## src/rtl/ram_sync_clr.sv

```systemverilog
// Single-port-write / single-port-read synchronous RAM with a sequential clear engine.
// After reset or a clr pulse, every word is zeroed one per cycle before accesses resume.
module ram_sync_clr #(
  parameter int unsigned AW = 4,
  parameter int unsigned DW = 4
) (
  input  logic          clk,
  input  logic          rst_n,
  input  logic          clr,
  input  logic          we,
  input  logic [AW-1:0] wadr,
  input  logic [DW-1:0] din,
  input  logic          re,
  input  logic [AW-1:0] radr,
  output logic [DW-1:0] dout,
  output logic          dvalid,
  output logic          busy
);

  localparam int unsigned DEPTH = 2**AW;

  typedef enum logic {
    CLEAR = 1'b0,
    READY = 1'b1
  } state_e;

  state_e        state_q, state_d;
  logic [AW-1:0] cnt_q, cnt_d;
  logic [DW-1:0] dout_q, dout_d;
  logic          dvalid_q, dvalid_d;

  logic [DW-1:0] mem [DEPTH];
  logic          mem_we;
  logic [AW-1:0] mem_wa;
  logic [DW-1:0] mem_wd;
  logic [DW-1:0] rd_data;

  // Write-first bypass when reading the word being written this cycle
  assign rd_data = (we && (wadr == radr)) ? din : mem[radr];

  always_comb begin
    state_d  = state_q;
    cnt_d    = cnt_q;
    dout_d   = dout_q;
    dvalid_d = 1'b0;
    mem_we   = 1'b0;
    mem_wa   = wadr;
    mem_wd   = din;
    unique case (state_q)
      CLEAR: begin
        mem_we = 1'b1;
        mem_wa = cnt_q;
        mem_wd = '0;
        if (clr) begin
          cnt_d = '0;
        end else if (cnt_q == AW'(DEPTH - 1)) begin
          state_d = READY;
          cnt_d   = '0;
        end else begin
          cnt_d = cnt_q + AW'(1);
        end
      end
      READY: begin
        if (clr) begin
          state_d = CLEAR;
          cnt_d   = '0;
        end else begin
          mem_we   = we;
          dvalid_d = re;
          if (re) begin
            dout_d = rd_data;
          end
        end
      end
      default: begin
        state_d = CLEAR;
        cnt_d   = '0;
      end
    endcase
  end

  always_ff @(posedge clk or negedge rst_n) begin
    if (!rst_n) begin
      state_q  <= CLEAR;
      cnt_q    <= '0;
      dout_q   <= '0;
      dvalid_q <= 1'b0;
    end else begin
      state_q  <= state_d;
      cnt_q    <= cnt_d;
      dout_q   <= dout_d;
      dvalid_q <= dvalid_d;
    end
  end

  // Storage array: no reset, zeroed only through the CLEAR walk
  always_ff @(posedge clk) begin
    if (mem_we) begin
      mem[mem_wa] <= mem_wd;
    end
  end

  assign dout   = dout_q;
  assign dvalid = dvalid_q;
  assign busy   = (state_q == CLEAR);

endmodule

```

## config.mk

```make
export PLATFORM = ihp-sg13g2
export DESIGN_NAME = ram_sync_clr
export DESIGN_NICKNAME = d
export VERILOG_FILES = /design/src/rtl/ram_sync_clr.sv
export SDC_FILE = /design/constraint.sdc
export NUM_CORES = 1
export LEC_CHECK = 0
export BUFFER_PORTS_ARGS = -buffer_cell sg13g2_buf_2
export CORE_MARGIN = 24
export CORE_UTILIZATION = 54
export DETAILED_ROUTE_END_ITERATION = 10
export PLACE_DENSITY = 0.75
export SLEW_MARGIN = 20
export SYNTH_ARGS = -nofsm -noshare
export SYNTH_HDL_FRONTEND = slang
export SYNTH_SLANG_ARGS = --single-unit
```

## constraint.sdc

```tcl
create_clock -name clk -period 1.9 [get_ports clk]
set_input_delay 0.19 -clock clk [delete_from_list [all_inputs] [get_ports clk]]
set_output_delay 0.19 -clock clk [all_outputs]
set_load 0.1 [all_outputs]
```

-- Word-level counts from Yosys, hierarchy flattened
Memories as Yosys holds them, arrays and structs flattened. A register that Yosys moved wholly into a read port is not among the register bits.
Cells that the tools add are included.
- bitwise logic cells: 2
- mux-type cells: 16
- $mul: 0
- divide/modulo/power cells: 0
- eq/ne operators: 2
- reduce and logical (&&, ||, !) cells: 2
- add/subtract/negate cells: 1
- shifts and indexed selects: 0
- $lt $le $gt $ge: 0
- operators by type and width (cell ; count):
    two-way mux 4 bit ; 5
    two-way mux 1 bit ; 8
    one-hot mux 4 bit (2 select lines) ; 1
    adder 4 x 1 -> 4 bit (second input constant) ; 1
    == test 4 bit (second input constant) ; 1
    one-hot mux 1 bit (2 select lines) ; 2
    AND reduction 3 bit ; 1
    inequality test 2 bit (second input constant) ; 1
    NOT 1 bit ; 2
    zero test 1 bit ; 1
- memory bits (read-only): 0
- output and inout bits: 6
- bits in latches: 0
- memories: 1
- bits of input ports: 17
- flip-flop bits (word level): 6
- memory bits (writable): 64
- memory list (memory ; words ; bits a word ; rd ports ; clocked after memory_dff ; write ports ; RTL line ; text):
    mem ; 16 ; 4 ; 1 ; 1 ; 1 ; 32 ; logic [DW-1:0] mem [DEPTH];

-- Logic depth before layout (Yosys ltp)
- word-level depth: 4
- depth in mapped cells: 7
- mapped depth without buffers: 5

-- Worst setup path after synthesis
No wires, ideal clock.
- path kind: flip-flop to flip-flop
- from: register state_q
- to: memory mem[12][0]
- path buffers: 1
- arrival time: 1116 ps
- setup time: 122 ps
- slack: 662 ps
- required time: 1778 ps
- cell stages (with the launch flop): 7
- period minus slack after synthesis: 1238 ps
- cells stage by stage: dfrbpq_1 buf_16 inv_2 a22oi_1 or2_1 nor2_1 mux2_1
- longest elaborated chain between the ends: 4
- elaborated cells on any way between the ends: 6
- those cells by class: mux (5); bitwise (1)
- RTL lines (element ; RTL line ; text):
    start: declaration ; 27 ; state_e state_q, state_d;
    start signal: assignment ; 89 ; state_q <= state_d;
    NOT 1 bit ; - ;
    named net busy ; 17 ; output logic busy
    one-hot mux 1 bit (2 select lines) ; 49 ; unique case (state_q)
    two-way mux 1 bit ; 98 ; if (mem_we) begin
    two-way mux 1 bit (not written as such) ; 99 ; mem[mem_wa] <= mem_wd;
    end: declaration ; 32 ;
The timed path passes the listed nets, and every way through them passes these cells.

-- Worst setup path after layout
- from: register state_q
- to: register dout_q[2], in the netlist dout[2] (read register of mem)
- longest elaborated chain between the ends: 1
- RTL lines (element ; RTL line ; text):
    AND reduction 3 bit (no source line) ; - ;
    end: declaration ; 29 ; logic [DW-1:0] dout_q, dout_d;
No other way between the ends.
A chain may end at the register's enable or synchronous reset.

==> flow_summary.toml <==
[place]
io_buffers = 22
gp_congestion = 0.519
dp_hpwl_mm = 8.40
place_inst = 360

[final_layout]
n_antenna_cell = 0
area_growth_pct = 15.3
fillerInstances = 556
fin_cells = 383
layout-drive-gt1-share_pct = 11.5
fin_nets = 396

[sta]
clock.fmax_mhz = 640
rsz0062_at_grt = "false"
finalCritPeriodShare_pct = 82.3
drv_fanout = 1
hold_viol = 0
setup_viol = 0
worst_pin_slew_ps = 488
finClkSkew_ps = 3.35
finalSetupTns_ps = 0
max_slew_margin_pct = 80.5
finalCriticalPeriod_ps = 1560
drv_slew = 0

[critical_path]
required_ps = 2110
worstSetupEndpointType = "register"
cp_data_arrival_time_ps = 1770
cp-start-kind = "register"
rr_worst_depth = 6
crit_fanout = 8
worst-setup-path-type = "register to register"

[global_route]
antenna_found_initial = 0
grt-ovfl-total = 0
grt_pass1_wl_mm = 16.9
grtUsageTotal_pct = 6.03
grt_pass1_vias = 2447
grt_start_max_net_pins = 17

[routing]
totalWireLength_mm = 10.8
drc = 0
drt_first_pass_iters = 4
via_per_inst = 6.09
drtIter0Drc = 132
vias = 2333
post_drt_wl_per_cell_um = 28.2
ant_nets = 0

[floorplan]
tapCellCount = 0
coreArea_um2 = 11700
io_pins = 23
die_y_um = 159
die_area_um2 = 25200
placementRows = 28
start_util_pct = 56.7
fp.dieW_um = 159

[yosys]
ys_dominant_reg_cell = "dfrbpq_1"
synth_seq_cells = 74
synth_most_common_cell = "dfrbpq_1"
syn_area_um2 = 6620
synthCells = 276
synthTopCellsByCount = "dfrbpq_1 (74), mux2_1 (65), nor2_1 (17)"
seq_area_frac_synth_pct = 54.8
synth_area_leaders = "dfrbpq_1 (55%), mux2_1 (18%), mux4_1 (9.2%)"
avgSynthCellArea_um2 = 24.0
synth.largest_area_cell = "dfrbpq_1"
yosysWarnings = 1
netlist.area_leader.share_pct = 54.8
ys_types = 29

[cts]
clock_path_buffers = 2
postCtsSetupRepairBufs = 0
ctsHoldBuffers = 0
cts_resized = 0
insertion_delay_ps = 330
cts_root_buf = "buf_4"
cts.clk_slew.worst_paths_ps = 30
cts_buffers = 17
cts.sinks = 74
cts_tree = "done"
htreeDepth = 4

[worst_hold_path]
holdPathStages = 2
hold_class = "input pin to register"

[power_and_ir_drop]
power_mw = 3.37
p_per_area_nw_per_um2 = 441
p_leak_nw = 296
vdd_drop_max_mv = 3.99

[outcome]
failed_checks = "fanout limit"
status = "finished with violations"

[job]
cap_violations = 0
[per-stage QoR]
step | hold slack, ps | worst slack, ps | utilization, % | area [µm²]
2_1_floorplan | 243 | 662 | - | 7080
3_5_place_dp | 311 | 364 | 61.7 | 7210
6_report | 33.2 | 336 | 65.3 | 7630
3_3_place_gp | 309 | 421 | 61.7 | 7210
4_1_cts | 17.1 | 351 | 65.3 | 7630
5_1_grt | 8.87 | 188 | 65.3 | 7630
[layout by cell type, fill, tap and decap left out, types with 6 or more instances in the layout]
cell type	n
a22oi_1	12
and2_1	9
buf_1	15
buf_2	24
buf_8	16
dfrbpq_1	74
inv_1	10
mux2_1	65
mux4_1	16
nand2_1	8
nand2b_1	6
nand4_1	6
nor2_1	17
nor2b_1	9
tiehi	64
[per-layer routing]
layer   vias to the layer above  GRT usage, %  wire, µm
Metal1                     1231             -         -
Metal2                     1069          13.9      5270
Metal3                       33          10.3      5300
Metal4                        0         0.228       218
Metal5                        -             0         0
[cell families (layout without fill, tap and decap cells)]
kind of cell | after synthesis | count (layout) | synth area share [%]
other | 1 | 64 | 0.110
DFF | 74 | 74 | 54.8
xor gates and xnor gates | 7 | 7 | 1.53
and+or+nand+nor | 67 | 67 | 8.99
AOI/OAI and AO/OA | 22 | 22 | 3.86
muxes | 82 | 82 | 27.3
buffers and inverters | 23 | 67 | 3.43
[power by group]
part           switching, mW  internal, mW
sequential            0.0116          2.13
clock                  0.406         0.643
combinational         0.0815        0.0924
[registers in the layout, summed over array words and instances (netlist names)]
name     cells
dout         4
mem         64
state_q      1
dvalid       1
cnt_q        4
[critical path: stages (launching register included)]
cell      delay, ps
dfrbpq_1        240
buf_1           170
buf_1           180
nand3_1         100
a221oi_1        420
a221oi_1        200
nand3b_1        130
[final timing paths]
kind | startpoint | end | slack [ps]
setup / recovery | state_q | dout[2] | 340
hold / removal | clr | state_q | 30
setup reg to reg | state_q | dout[2] | 340
hold reg to reg | mem[0][0] | mem[0][0] | 320
max in group asynchronous | rst_n | dout[0] | 1590
min in group asynchronous | rst_n | cnt_q[0] | 70
[area by class of cell]
cell class / instances / area (µm²) / share of cell area, %
Clock inverter: 6 / 32.7 / 0.428
Tie cell: 64 / 464 / 6.09
Sequential cell: 74 / 3630 / 47.5
Inverter: 5 / 29.0 / 0.380
Multi-Input combinational cell: 178 / 2760 / 36.2
Clock buffer: 17 / 392 / 5.14
Timing Repair Buffer: 39 / 327 / 4.28
No activity file was read; power rests on OpenSTA's default activity.
